$ cat config.mk
export PLATFORM = asap7
export DESIGN_NAME = neuron_event_rx
export DESIGN_NICKNAME = d
export VERILOG_FILES = /design/src/rtl/neuron_event_rx_pkg.sv /design/src/rtl/neuron_evt_fifo.sv /design/src/rtl/neuron_event_rx.sv
export SDC_FILE = /design/constraint.sdc
export NUM_CORES = 1
export LEC_CHECK = 0
export ABC_AREA = 1
export BUFFER_PORTS_ARGS = -buffer_cell BUFx2_ASAP7_75t_R
export CORE_ASPECT_RATIO = 1.75
export CORE_MARGIN = 1
export CORE_UTILIZATION = 47
export CORNER = BC
export CTS_CLUSTER_DIAMETER = 10
export DETAILED_ROUTE_END_ITERATION = 16
export HOLD_SLACK_MARGIN = 10.0
export PLACE_DENSITY = 0.69
export SETUP_SLACK_MARGIN = 10.0
export SYNTH_ARGS = -nofsm -noshare
export SYNTH_HDL_FRONTEND = slang
export SYNTH_SLANG_ARGS = --single-unit
$ cat constraint.sdc
# times in ps, capacitances in fF
create_clock -name clk -period 270 [get_ports clk]
set_input_delay 67.5 -clock clk [delete_from_list [all_inputs] [get_ports clk]]
set_output_delay 67.5 -clock clk [all_outputs]
set_load 2 [all_outputs]
$ cat src/rtl/neuron_event_rx_pkg.sv
// Shared event-format definitions for the neuron event link.
// Holds the byte field positions and type codes that the emitting side also
// uses, the decoded event record, and small decode/counter helpers.
package neuron_event_rx_pkg;

  // Event byte layout: [7] marker, [6:4] type, [3:0] value
  localparam int EVT_MARK_BIT = 7;
  localparam int EVT_TYPE_HI  = 6;
  localparam int EVT_TYPE_LO  = 4;
  localparam int EVT_VAL_HI   = 3;
  localparam int EVT_VAL_LO   = 0;

  localparam logic [2:0] NEURON_TYPE_SPIKE = 3'b001;
  localparam logic [2:0] NEURON_TYPE_ACT   = 3'b010;

  localparam int         CNT_W   = 8;
  localparam logic [7:0] CNT_MAX = 8'hFF;

  typedef enum logic [1:0] {EV_FILL, EV_SPIKE, EV_ACT, EV_BAD} ev_kind_e;

  // One FIFO entry
  typedef struct packed {
    logic       is_spike;
    logic [3:0] value;
  } evt_t;

  function automatic ev_kind_e decode_kind(input logic [7:0] b);
    logic [2:0] t;
    t = b[EVT_TYPE_HI:EVT_TYPE_LO];
    if (!b[EVT_MARK_BIT])            return EV_FILL;
    else if (t == NEURON_TYPE_SPIKE) return EV_SPIKE;
    else if (t == NEURON_TYPE_ACT)   return EV_ACT;
    else                             return EV_BAD;
  endfunction

  function automatic logic [CNT_W-1:0] sat_inc(input logic [CNT_W-1:0] c);
    return (c == CNT_MAX) ? c : c + 8'd1;
  endfunction

endpackage

$ cat src/rtl/neuron_evt_fifo.sv
// Small synchronous FIFO for decoded neuron events.
// Ports: clk/rst_n; i_push/i_din write side (ignored when full);
// i_pop read side (ignored when empty); o_dout head entry (0 when empty);
// o_full, o_empty, o_level occupancy 0..DEPTH.
// DEPTH must be a power of two (2, 4 or 8) so the pointers wrap naturally.
module neuron_evt_fifo #(
  parameter int W     = 5,
  parameter int DEPTH = 4
) (
  input  logic         clk,
  input  logic         rst_n,
  input  logic         i_push,
  input  logic [W-1:0] i_din,
  input  logic         i_pop,
  output logic [W-1:0] o_dout,
  output logic         o_full,
  output logic         o_empty,
  output logic [3:0]   o_level
);
  localparam int AW = $clog2(DEPTH);

  logic [W-1:0]  r_mem [DEPTH];
  logic [AW-1:0] r_wptr, r_rptr;
  logic [3:0]    r_level;
  logic          w_push, w_pop;

  assign o_full  = (r_level == 4'(DEPTH));
  assign o_empty = (r_level == 4'd0);
  assign o_level = r_level;
  assign w_push  = i_push && !o_full;
  assign w_pop   = i_pop && !o_empty;

  // Head masked so outputs read 0 whenever nothing is buffered.
  assign o_dout = o_empty ? '0 : r_mem[r_rptr];

  always_ff @(posedge clk or negedge rst_n) begin
    if (!rst_n) begin
      r_wptr  <= '0;
      r_rptr  <= '0;
      r_level <= 4'd0;
    end else begin
      if (w_push) r_wptr <= r_wptr + AW'(1);
      if (w_pop)  r_rptr <= r_rptr + AW'(1);
      case ({w_push, w_pop})
        2'b10:   r_level <= r_level + 4'd1;
        2'b01:   r_level <= r_level - 4'd1;
        default: r_level <= r_level;
      endcase
    end
  end

  // Storage needs no reset: entries are only visible once level covers them.
  always_ff @(posedge clk) begin
    if (w_push) r_mem[r_wptr] <= i_din;
  end

endmodule

$ cat src/rtl/neuron_event_rx.sv
// Neuron event receiver: decodes incoming event bytes, buffers spike and
// activation events in a FIFO, and counts spikes, activations and malformed
// bytes with saturating counters.
// Ports: in_valid/in_data/in_ready byte input; out_valid/out_ready/
// out_is_spike/out_value decoded event output; spike_cnt/act_cnt/err_cnt
// counters, clr_cnt synchronous clear; level FIFO occupancy.
module neuron_event_rx
  import neuron_event_rx_pkg::*;
#(
  parameter int DEPTH = 4   // 2, 4 or 8
) (
  input  logic             clk,
  input  logic             rst_n,
  input  logic             in_valid,
  input  logic [7:0]       in_data,
  output logic             in_ready,
  output logic             out_valid,
  input  logic             out_ready,
  output logic             out_is_spike,
  output logic [3:0]       out_value,
  output logic [CNT_W-1:0] spike_cnt,
  output logic [CNT_W-1:0] act_cnt,
  output logic [CNT_W-1:0] err_cnt,
  input  logic             clr_cnt,
  output logic [3:0]       level
);
  ev_kind_e w_kind;
  evt_t     w_evt, w_head;
  logic     w_acc, w_push, w_pop, w_full, w_empty;

  logic [CNT_W-1:0] r_spike_cnt, r_act_cnt, r_err_cnt;

  // Acceptance depends only on FIFO state; filler and malformed bytes are
  // also refused when full.
  assign in_ready  = !w_full;
  assign out_valid = !w_empty;
  assign w_acc     = in_valid && in_ready;
  assign w_kind    = decode_kind(in_data);
  assign w_push    = w_acc && (w_kind == EV_SPIKE || w_kind == EV_ACT);
  assign w_pop     = out_valid && out_ready;

  assign w_evt.is_spike = (w_kind == EV_SPIKE);
  assign w_evt.value    = in_data[EVT_VAL_HI:EVT_VAL_LO];

  neuron_evt_fifo #(.W($bits(evt_t)), .DEPTH(DEPTH)) u_fifo (
    .clk     (clk),
    .rst_n   (rst_n),
    .i_push  (w_push),
    .i_din   (w_evt),
    .i_pop   (w_pop),
    .o_dout  (w_head),
    .o_full  (w_full),
    .o_empty (w_empty),
    .o_level (level)
  );

  assign out_is_spike = w_head.is_spike;
  assign out_value    = w_head.value;

  // Clear takes priority over a same-cycle increment.
  always_ff @(posedge clk or negedge rst_n) begin
    if (!rst_n) begin
      r_spike_cnt <= '0;
      r_act_cnt   <= '0;
      r_err_cnt   <= '0;
    end else if (clr_cnt) begin
      r_spike_cnt <= '0;
      r_act_cnt   <= '0;
      r_err_cnt   <= '0;
    end else if (w_acc) begin
      if (w_kind == EV_SPIKE) r_spike_cnt <= sat_inc(r_spike_cnt);
      if (w_kind == EV_ACT)   r_act_cnt   <= sat_inc(r_act_cnt);
      if (w_kind == EV_BAD)   r_err_cnt   <= sat_inc(r_err_cnt);
    end
  end

  assign spike_cnt = r_spike_cnt;
  assign act_cnt   = r_act_cnt;
  assign err_cnt   = r_err_cnt;

endmodule
Yosys cells after proc, flatten, opt, wreduce, memory -nomap -nowiden
Memories as Yosys holds them, arrays and structs flattened.
Cells that the tools add are included.
{"block": "totals", "ff_bits": 32, "latch_bits": 0, "ramBits": 20, "romBits": 0, "in_bits": 13, "out_inout_bits": 35, "word_cells": 64, "n_memories": 1}
{"memory": "u_fifo.r_mem", "depth": 4, "word_bits": 5, "rd": 1, "rd_ports_with_merged_regs": 0, "wr": 1, "line": "neuron_evt_fifo.sv:22", "rtl": "logic [W-1:0] r_mem [DEPTH];"}
{"block": "classes", "addsub": 7, "mul": 0, "div": 0, "order_cmp": 0, "n_eq_ne": 14, "n_shift": 0, "n_mux": 19, "bitwise": 0, "reduce_logical": 17}
{"op": "8-bit 2-to-1 mux", "n": 12}
{"op": "8-bit by 1-bit adder with 8-bit output, second input constant", "n": 3}
{"op": "8-bit == test, second input constant", "n": 3}
{"op": "2-bit nonzero test", "n": 5}
{"op": "3-bit AND reduction", "n": 3}
{"op": "4-bit case mux with 2 select lines", "n": 1}
{"op": "2-bit == test, second input constant", "n": 3}
{"op": "2-bit != test, second input constant", "n": 3}
{"op": "1-bit logical AND", "n": 5}
{"op": "5-bit 2-to-1 mux", "n": 1}
{"op": "2-bit by 1-bit adder with 2-bit output, second input constant", "n": 2}
{"op": "4-bit by 1-bit adder with 4-bit output, second input constant", "n": 1}
{"op": "2-bit by 1-bit == test with 1-bit output, second input constant", "n": 2}
{"op": "4-bit by 3-bit == test with 1-bit output, second input constant", "n": 1}
{"op": "4-bit logical NOT", "n": 1}
{"op": "2-bit 2-to-1 mux", "n": 2}
{"op": "4-bit by 1-bit subtractor with 4-bit output, second input constant", "n": 1}
{"op": "3-bit by 1-bit == test with 1-bit output, second input constant", "n": 1}
{"op": "3-bit by 2-bit == test with 1-bit output, second input constant", "n": 1}
{"op": "1-bit 2-to-1 mux", "n": 3}
{"op": "1-bit logical NOT", "n": 2}
{"op": "1-bit logical OR", "n": 1}

Logic depth before layout (Yosys ltp)
Gate-level depths: netlist of the first run.
{"block": "depth", "word_depth": 10, "depth_mapped": 11, "ltp_nobuf": 11}

Hierarchy
From an unflattened synthesis of the first run, not the netlist that was laid out.
{"block": "unflattened", "cells_unflattened": 348, "area_unflattened_um2": 46.656}
{"mod": "neuron_event_rx", "instances": 1, "cells_each": 191, "area_each_um2": 25.253, "seq_area_each_um2": 9.098}
{"mod": "neuron_evt_fifo", "instances": 1, "cells_each": 157, "area_each_um2": 21.403, "seq_area_each_um2": 8.865}

Worst setup path before layout of the first run
OpenSTA, ideal clock, no wires.
{"block": "synth_timing", "kind": "input port to flip-flop", "startpoint": "input port in_data[4]", "endpoint": "register u_fifo.r_level[2] (netlist: u_fifo.o_level[2])", "setup_ps": 14.7, "t_arrival_ps": 236.4, "t_required_ps": 255.3, "path_slack_ps": 18.9, "cell_stages": 11, "n_path_buf": 0, "cell_sequence": "NOR2x1 -> NAND2x1 -> NOR2x1 -> OAI21x1 -> NAND2x1 -> INVx1 -> FAx1 -> INVx1 -> OAI21x1 -> NAND2x1 -> XOR2x2"}
{"block": "synth_between", "elab_chain_cells": 10, "word_cells_on_any_way": 14, "classes_between": "eq/ne: 6; mux: 4; reduce/logical: 4"}
{"item": "start: declaration", "line": "neuron_event_rx.sv:15", "rtl": "input logic [7:0] in_data,"}
{"item": "3-bit by 2-bit == test with 1-bit output", "line": "neuron_event_rx_pkg.sv:32", "rtl": "else if (t == NEURON_TYPE_ACT) return EV_ACT;"}
{"item": "1-bit 2-to-1 mux", "line": "neuron_event_rx_pkg.sv:32"}
{"item": "2-bit 2-to-1 mux (*)", "line": "neuron_event_rx_pkg.sv:31", "rtl": "else if (t == NEURON_TYPE_SPIKE) return EV_SPIKE;"}
{"item": "2-bit 2-to-1 mux (*)", "line": "neuron_event_rx_pkg.sv:30", "rtl": "if (!b[EVT_MARK_BIT]) return EV_FILL;"}
{"item": "2-bit by 1-bit == test with 1-bit output / 2-bit == test (equally long branches)", "line": "neuron_event_rx.sv:39", "rtl": "assign w_push = w_acc && (w_kind == EV_SPIKE || w_kind == EV_ACT);"}
{"item": "1-bit logical OR (*)", "line": "neuron_event_rx.sv:39"}
{"item": "1-bit logical AND (*)", "line": "neuron_event_rx.sv:39"}
{"item": "1-bit logical AND (*)", "line": "neuron_evt_fifo.sv:30", "rtl": "assign w_push = i_push && !o_full;"}
{"item": "2-bit by 1-bit == test with 1-bit output / 2-bit == test (equally long branches)", "line": "neuron_evt_fifo.sv:44", "rtl": "case ({w_push, w_pop})"}
{"item": "4-bit case mux with 2 select lines / 2-bit nonzero test (equally long branches)"}
{"item": "end signal: assignment", "line": "neuron_evt_fifo.sv:45", "rtl": "2'b10: r_level <= r_level + 4'd1;"}
{"item": "end signal: assignment", "line": "neuron_evt_fifo.sv:46", "rtl": "2'b01: r_level <= r_level - 4'd1;"}
{"item": "end signal: assignment", "line": "neuron_evt_fifo.sv:47", "rtl": "default: r_level <= r_level;"}
{"item": "end: declaration", "line": "neuron_evt_fifo.sv:24", "rtl": "logic [3:0] r_level;"}
Every way passes the cells marked *; elsewhere a longest branch is shown, timed or not.
A chain may end at the register's enable or synchronous reset.

Worst setup path after layout of the first run
{"block": "layout_timing", "startpoint": "register u_fifo.r_level[1] (netlist: u_fifo.o_level[1])", "endpoint": "output port out_value[3]"}
{"block": "layout_between", "elab_chain_cells": 2}
{"item": "4-bit logical NOT", "line": "neuron_evt_fifo.sv:28", "rtl": "assign o_empty = (r_level == 4'd0);"}
{"item": "5-bit 2-to-1 mux", "line": "neuron_evt_fifo.sv:34", "rtl": "assign o_dout = o_empty ? '0 : r_mem[r_rptr];"}
{"item": "end: declaration", "line": "neuron_event_rx.sv:20", "rtl": "output logic [3:0] out_value,"}
No other way between the ends.

==> metrics.txt, run 1 <==
max cap viols 0; skew final 3.06 ps; worst hold stages 2; post-synthesis adder-cell area fraction 0.459%; worst slack at placement 20.4 ps; port bufs 47; Post-Synthesis Cell Area 44.5 µm²; Fmax achieved 4.04 GHz; post-synthesis simple-gate area fraction 19.9%; RR Startpoint u_fifo.o_level[3]; Slew @ Worst Pin 110 ps; DRC viols 0; antenna fix cells 0; Final Cycle Share 91.6%; Post-Layout Cell Count 511; total gr overflow 0; drt first pass iters 3; die height 14.9 µm; Worst-Skew Late Latency 45 ps; Final ANT Viol Nets 0; largest family of logic cells by synthesized area compound AO/OA/AOI/OAI gates; LEAKAGE 24.6 nW; largest net degree at the start of global routing 33; final hold violation count 0; post-synthesis cell count 331; CP Capture Type output pin; status finished clean; core area 92.5 µm²; # setup viols final 0; final estimated routing congestion in global placement 0.542; vias in the first global route 3032; min Tclk post-route 247 ps; first-pass GRT wire length 1330 µm; startpoint types flop; Most used DFF post-synth DFFASRHQNx1; asr flop ratio synth 61.5%; most area-consuming cells after synthesis DFFASRHQNx1 27%, DFFHQNx1 13%, AOI21x1 10%; Placed Instances 501; via count 2994; die width 9.35 µm; share of the synthesized area in the top cell type 27.3%; most common cell after layout, fill and taps aside INVx1; Max clock buf depth 2; fraction of layout cells with a size suffix above 1 19.4%; Hold Buf Count CTS 0; Worst Reg-to-Reg Cells 11; TritonCTS clock tree done; crit path cell chain AND3x1 -> NAND2x2 -> INVx2 -> AOI21x1 -> BUFx2; Synth Register Bits 52; Compound-Gate Fraction of Synth Area 28.6%; WHS Endpoint err_cnt[7]; Seq/Total Area, Yosys 40.4%; # H-tree levels 2; Worst Path Required 203 ps; Post-Route WL 788 µm; Reg2Reg Setup Slack 41 ps; root buffer cell BUFx4; XOR/XNOR Fraction of Synth Area 2.88%; Worst Min Path Start clr_cnt; commonest non-fill, non-tap cells in the layout 57 x INVx1, 47 x BUFx2, 40 x AOI21x1, 40 x OAI21x1, 38 x NOR2x1; worst-path maximum fanout 5; worst path arrival time 180 ps; FILL cells 550; Synth warnings 1; I/O Pins 48; Layout Nets 430; RSZ-0062 raised after global routing false; Critical Path Max Stage Delay 48 ps; synthesis-to-layout area growth 18.5%; Num CTS Buffers 5; Starting Density 48.1%; DR iter-0 viols 30; setup TNS 0 ps; VDD IR max 0.00510 V; clock slew at reported path FFs 22 ps; Die Area 139 µm²; total clock sinks 52; Rows 47; Final WS setup 22.6 ps; FF-to-FF End u_fifo.o_level[2]; Max-slew headroom 65.5%; post-DP HPWL 644 µm; Setup CP Type flop to output pin; Critical Path Start u_fifo.o_level[1]; Avg Cell Area, Syn 0.134 µm²; largest area contributor in the netlist DFFASRHQNx1; Distinct cells, synth 24; wire per inst 1.54 µm; DR vias/cell 5.86; slowest CP cell DFFASRHQNx1; Slew Limit Fails 0; power per cell area 20800 mW/mm²; GRT Total Usage 7.27%; Min-Delay Path Class primary input to flop
==> critical path: cells and delay by family (launching register included) <==
kind / cells / cell delay [ps]
AOI/OAI and AO/OA: 1 / 12
buffers and inverters: 2 / 34
and+or+nand+nor: 2 / 40
DFF: 1 / 48
==> report_power, final <==
part	total (mW)	internal [mW]	leakage, nW	switching [mW]
registers	0.449	0.375	6.23	0.0744
logic	0.504	0.244	17.9	0.260
clock network	0.146	0.0494	0.495	0.0968
==> how the worst max path moves through the flow <==
stage                         to  slack, ps  cells past startpoint
2_1_floorplan  u_fifo.o_level[2]         19                     11
3_3_place_gp   u_fifo.o_level[2]         24                     12
3_5_place_dp   u_fifo.o_level[2]         20                     12
4_1_cts             out_value[3]         13                      5
5_1_grt             out_value[0]         15                      5
6_report            out_value[3]         23                      5
==> cell families (layout without fill, tap and decap cells) <==
family,after synthesis,in the layout
flip-flops,52,52
AND/OR/NAND/NOR,84,84
adder cells (fa/ha/maj),1,1
buffers and inverters,68,123
other,1,32
AO/OA/AOI/OAI,117,117
XOR/XNOR,8,8
==> what timing repair did <==
item	in CTS	in global routing
setup buffers	1	1
resized for setup	2	2
endpoints found under the setup margin	5	5
==> flip-flops by register name, summed over array words and instances (netlist names) <==
signal / cells
u_fifo.r_mem: 20
spike_cnt: 8
act_cnt: 8
u_fifo.o_level: 4
u_fifo.r_rptr: 2
u_fifo.r_wptr: 2
err_cnt: 8
==> per-layer routing <==
layer	vias up	global-route usage, %	routed length [µm]
M1	1201	-	-
M2	1657	13.1	261
M3	108	17.0	449
M4	28	2.33	52
M5	0	2.36	24
M6	0	0	0
M7	-	0	0
==> area by class of cell <==
type / instances / area [µm²] / area share [%]
tie cells: 32 / 1.40 / 2.65
well taps: 94 / 2.74 / 5.20
repair buffers: 54 / 4.04 / 7.66
clock buffers: 5 / 0.510 / 0.968
inverters: 61 / 2.76 / 5.23
clock inverters: 3 / 0.190 / 0.360
flip-flops and latches: 52 / 18.0 / 34.1
multi-input cells: 210 / 23.1 / 43.9
==> cell usage after synthesis (all sizes together) (4+ instances only) <==
| master | instances |
|---|---|
| BUF | 7 |
| DFFASRHQN | 32 |
| XOR2 | 7 |
| AOI21 | 40 |
| NOR2 | 41 |
| OAI21 | 40 |
| AO21 | 35 |
| NAND2 | 18 |
| AND3 | 4 |
| INV | 61 |
| NOR3 | 6 |
| NAND3 | 11 |
| DFFHQN | 20 |
==> through the flow <==
stage	cell area, µm²	hold slack, ps	power [mW]	util, %
after global routing	52.7	30.2	1.14	57.0
after CTS	52.6	30.9	1.10	56.8
final	52.7	31.2	1.10	57.0
after floorplan	45.8	35.1	0.870	-
after global placement	51.7	36.0	0.949	55.9
after detailed placement	51.7	36.3	0.954	55.9
(Power assumes the default switching activity.)
==> inputs of run 2 (changes only) <==
Settings changed: CORE_UTILIZATION 47 to 30, PLACE_DENSITY 0.69 to unset.
==> metrics.txt, run 2 (synthesized netlist as in run 1, its figures left out) <==
Post-Place Cell Area 52.5 µm² (was 51.7 µm²); FILL cells 759 (was 550); worst-path maximum fanout 10 (was 5); Post-Layout Cell Count 534 (was 511); Worst Reg-to-Reg Cells 11 (unchanged); Max clock buf depth 2 (unchanged); DR iter-0 viols 65 (was 30); Setup CP Type flop to output pin (unchanged); fraction of layout cells with a size suffix above 1 19.2% (was 19.4%); TritonCTS clock tree done (unchanged); Reg2Reg Setup Slack 38 ps (was 41 ps); sequential cell area 18.0 µm² (unchanged); synthesis-to-layout area growth 20.7% (was 18.5%); Fmax achieved 4.02 GHz (was 4.04 GHz); drt first pass iters 4 (was 3); Placed Instances 525 (was 501); wire per inst 1.61 µm (was 1.54 µm); port bufs 47 (unchanged); clock slew at reported path FFs 25 ps (was 22 ps); I/O Pins 48 (unchanged); final hold violation count 0 (unchanged); min Tclk post-route 248 ps (was 247 ps); vias in the first global route 3080 (was 3032); Final WS setup 21.5 ps (was 22.6 ps); worst path arrival time 181 ps (was 180 ps); Die Area 203 µm² (was 139 µm²); multi-input logic area 23.1 µm² (about the same); max cap viols 0 (unchanged); DRC viols 0 (unchanged); post-DP HPWL 696 µm (was 644 µm); via count 3001 (was 2994); Worst-Skew Late Latency 46 ps (was 45 ps); design area 53.7 µm² (was 52.7 µm²); first-pass GRT wire length 1430 µm (was 1330 µm); Hold WS 29.7 ps (was 31.2 ps); max FFs per register 20 (unchanged); power per cell area 20900 mW/mm² (was 20800 mW/mm²); core area 145 µm² (was 92.5 µm²); Num CTS Buffers 5 (unchanged); Layout Nets 429 (was 430); GRT Total Usage 5.48% (was 7.27%); status finished clean (unchanged); startpoint types flop (unchanged); root buffer cell BUFx4 (unchanged); skew final 3.55 ps (was 3.06 ps); Worst Path Required 203 ps (about the same); largest net degree at the start of global routing 33 (unchanged); Post-Route WL 859 µm (was 788 µm); Slew @ Worst Pin 110 ps (about the same); RR Startpoint u_fifo.o_level[3] (unchanged); # H-tree levels 2 (unchanged); Max-slew headroom 65.7% (was 65.5%); total clock sinks 52 (unchanged); RSZ-0062 raised after global routing false (unchanged); Min-Delay Path Class primary input to flop (unchanged); FF-to-FF End u_fifo.o_level[2] (unchanged); Starting Density 30.6% (was 48.1%); LEAKAGE 24.7 nW (was 24.6 nW); Final Power 1.12 mW (was 1.10 mW); VDD IR max 0.00374 V (was 0.00510 V); worst slack at placement 17.4 ps (was 20.4 ps); setup TNS 0 ps (unchanged); Final ANT Viol Nets 0 (unchanged); die width 11.2 µm (was 9.35 µm); Post-Route Utilization 36.9% (was 57.0%); worst hold stages 2 (unchanged); Final Cycle Share 92.0% (was 91.6%); DR vias/cell 5.62 (was 5.86); Rows 59 (was 47); Slew Limit Fails 0 (unchanged); die height 18.1 µm (was 14.9 µm); # setup viols final 0 (unchanged); antenna fix cells 0 (unchanged); Worst Min Path Start clr_cnt (unchanged); final estimated routing congestion in global placement 0.527 (was 0.542); CP Capture Type output pin (unchanged); Hold Buf Count CTS 0 (unchanged); commonest non-fill, non-tap cells in the layout 58 x INVx1, 47 x BUFx2, 40 x AOI21x1, 40 x OAI21x1, 38 x NOR2x1 (was 57 x INVx1, 47 x BUFx2, 40 x AOI21x1, 40 x OAI21x1, 38 x NOR2x1); most common cell after layout, fill and taps aside INVx1 (unchanged); WHS Endpoint err_cnt[7] (unchanged); total gr overflow 0 (unchanged); Largest Register u_fifo.r_mem (unchanged)
==> run 2: cell count changes in the layout (fill, tap and decap cells not counted), sizes merged <==
cell,delta
BUF,-1
CKINVDC,+1
INV,-1
==> run 2: worst max path at each step <==
stage | end | from | cells past startpoint | slack, ps
4_1_cts | out_value[3] | u_fifo.r_rptr[1] | 5 | 10
2_1_floorplan | u_fifo.o_level[2] | in_data[4] | 11 | 19
5_1_grt | out_is_spike | u_fifo.o_level[1] | 5 | 14
3_5_place_dp | u_fifo.o_level[2] | in_data[4] | 12 | 17
3_3_place_gp | u_fifo.o_level[2] | in_data[4] | 12 | 23
6_report | out_value[3] | u_fifo.r_rptr[1] | 5 | 22
==> run 2: cell type report <==
type	instances	share of cell area (%)
clock inverters	3	0.950
flip-flops and latches	52	33.4
multi-input cells	210	43.1
well taps	118	6.41
tie cells	32	2.61
clock buffers	5	0.950
repair buffers	53	7.46
inverters	61	5.10
==> run 2: power breakdown <==
group	internal [mW]	leakage [nW]	switching (mW)	total (mW)
Combinational	0.245	17.9	0.263	0.508
Clock	0.0544	0.621	0.109	0.164
Sequential	0.375	6.23	0.0742	0.449
==> run 2: metal layers <==
metal | global-route usage (%) | vias to the layer above | routed length (µm)
M6 | 0 | 0 | 0
M7 | 0 | - | 0
M5 | 1.30 | 0 | 19
M1 | - | 1199 | -
M2 | 10.5 | 1677 | 297
M4 | 1.67 | 27 | 46
M3 | 12.8 | 98 | 495
==> run 2: repair_timing <==
item / CTS / global route
pin swaps: 0 / 1
setup buffers: 1 / 0
setup endpoints to repair: 5 / 5
gates resized for setup: 1 / 3
==> run 2: critical path: stages (launching register included) <==
cell and delay [ps]:
DFFASRHQNx1 49, BUFx3 23, AO21x1 17, AO21x1 17, AOI21x1 9, BUFx2 17
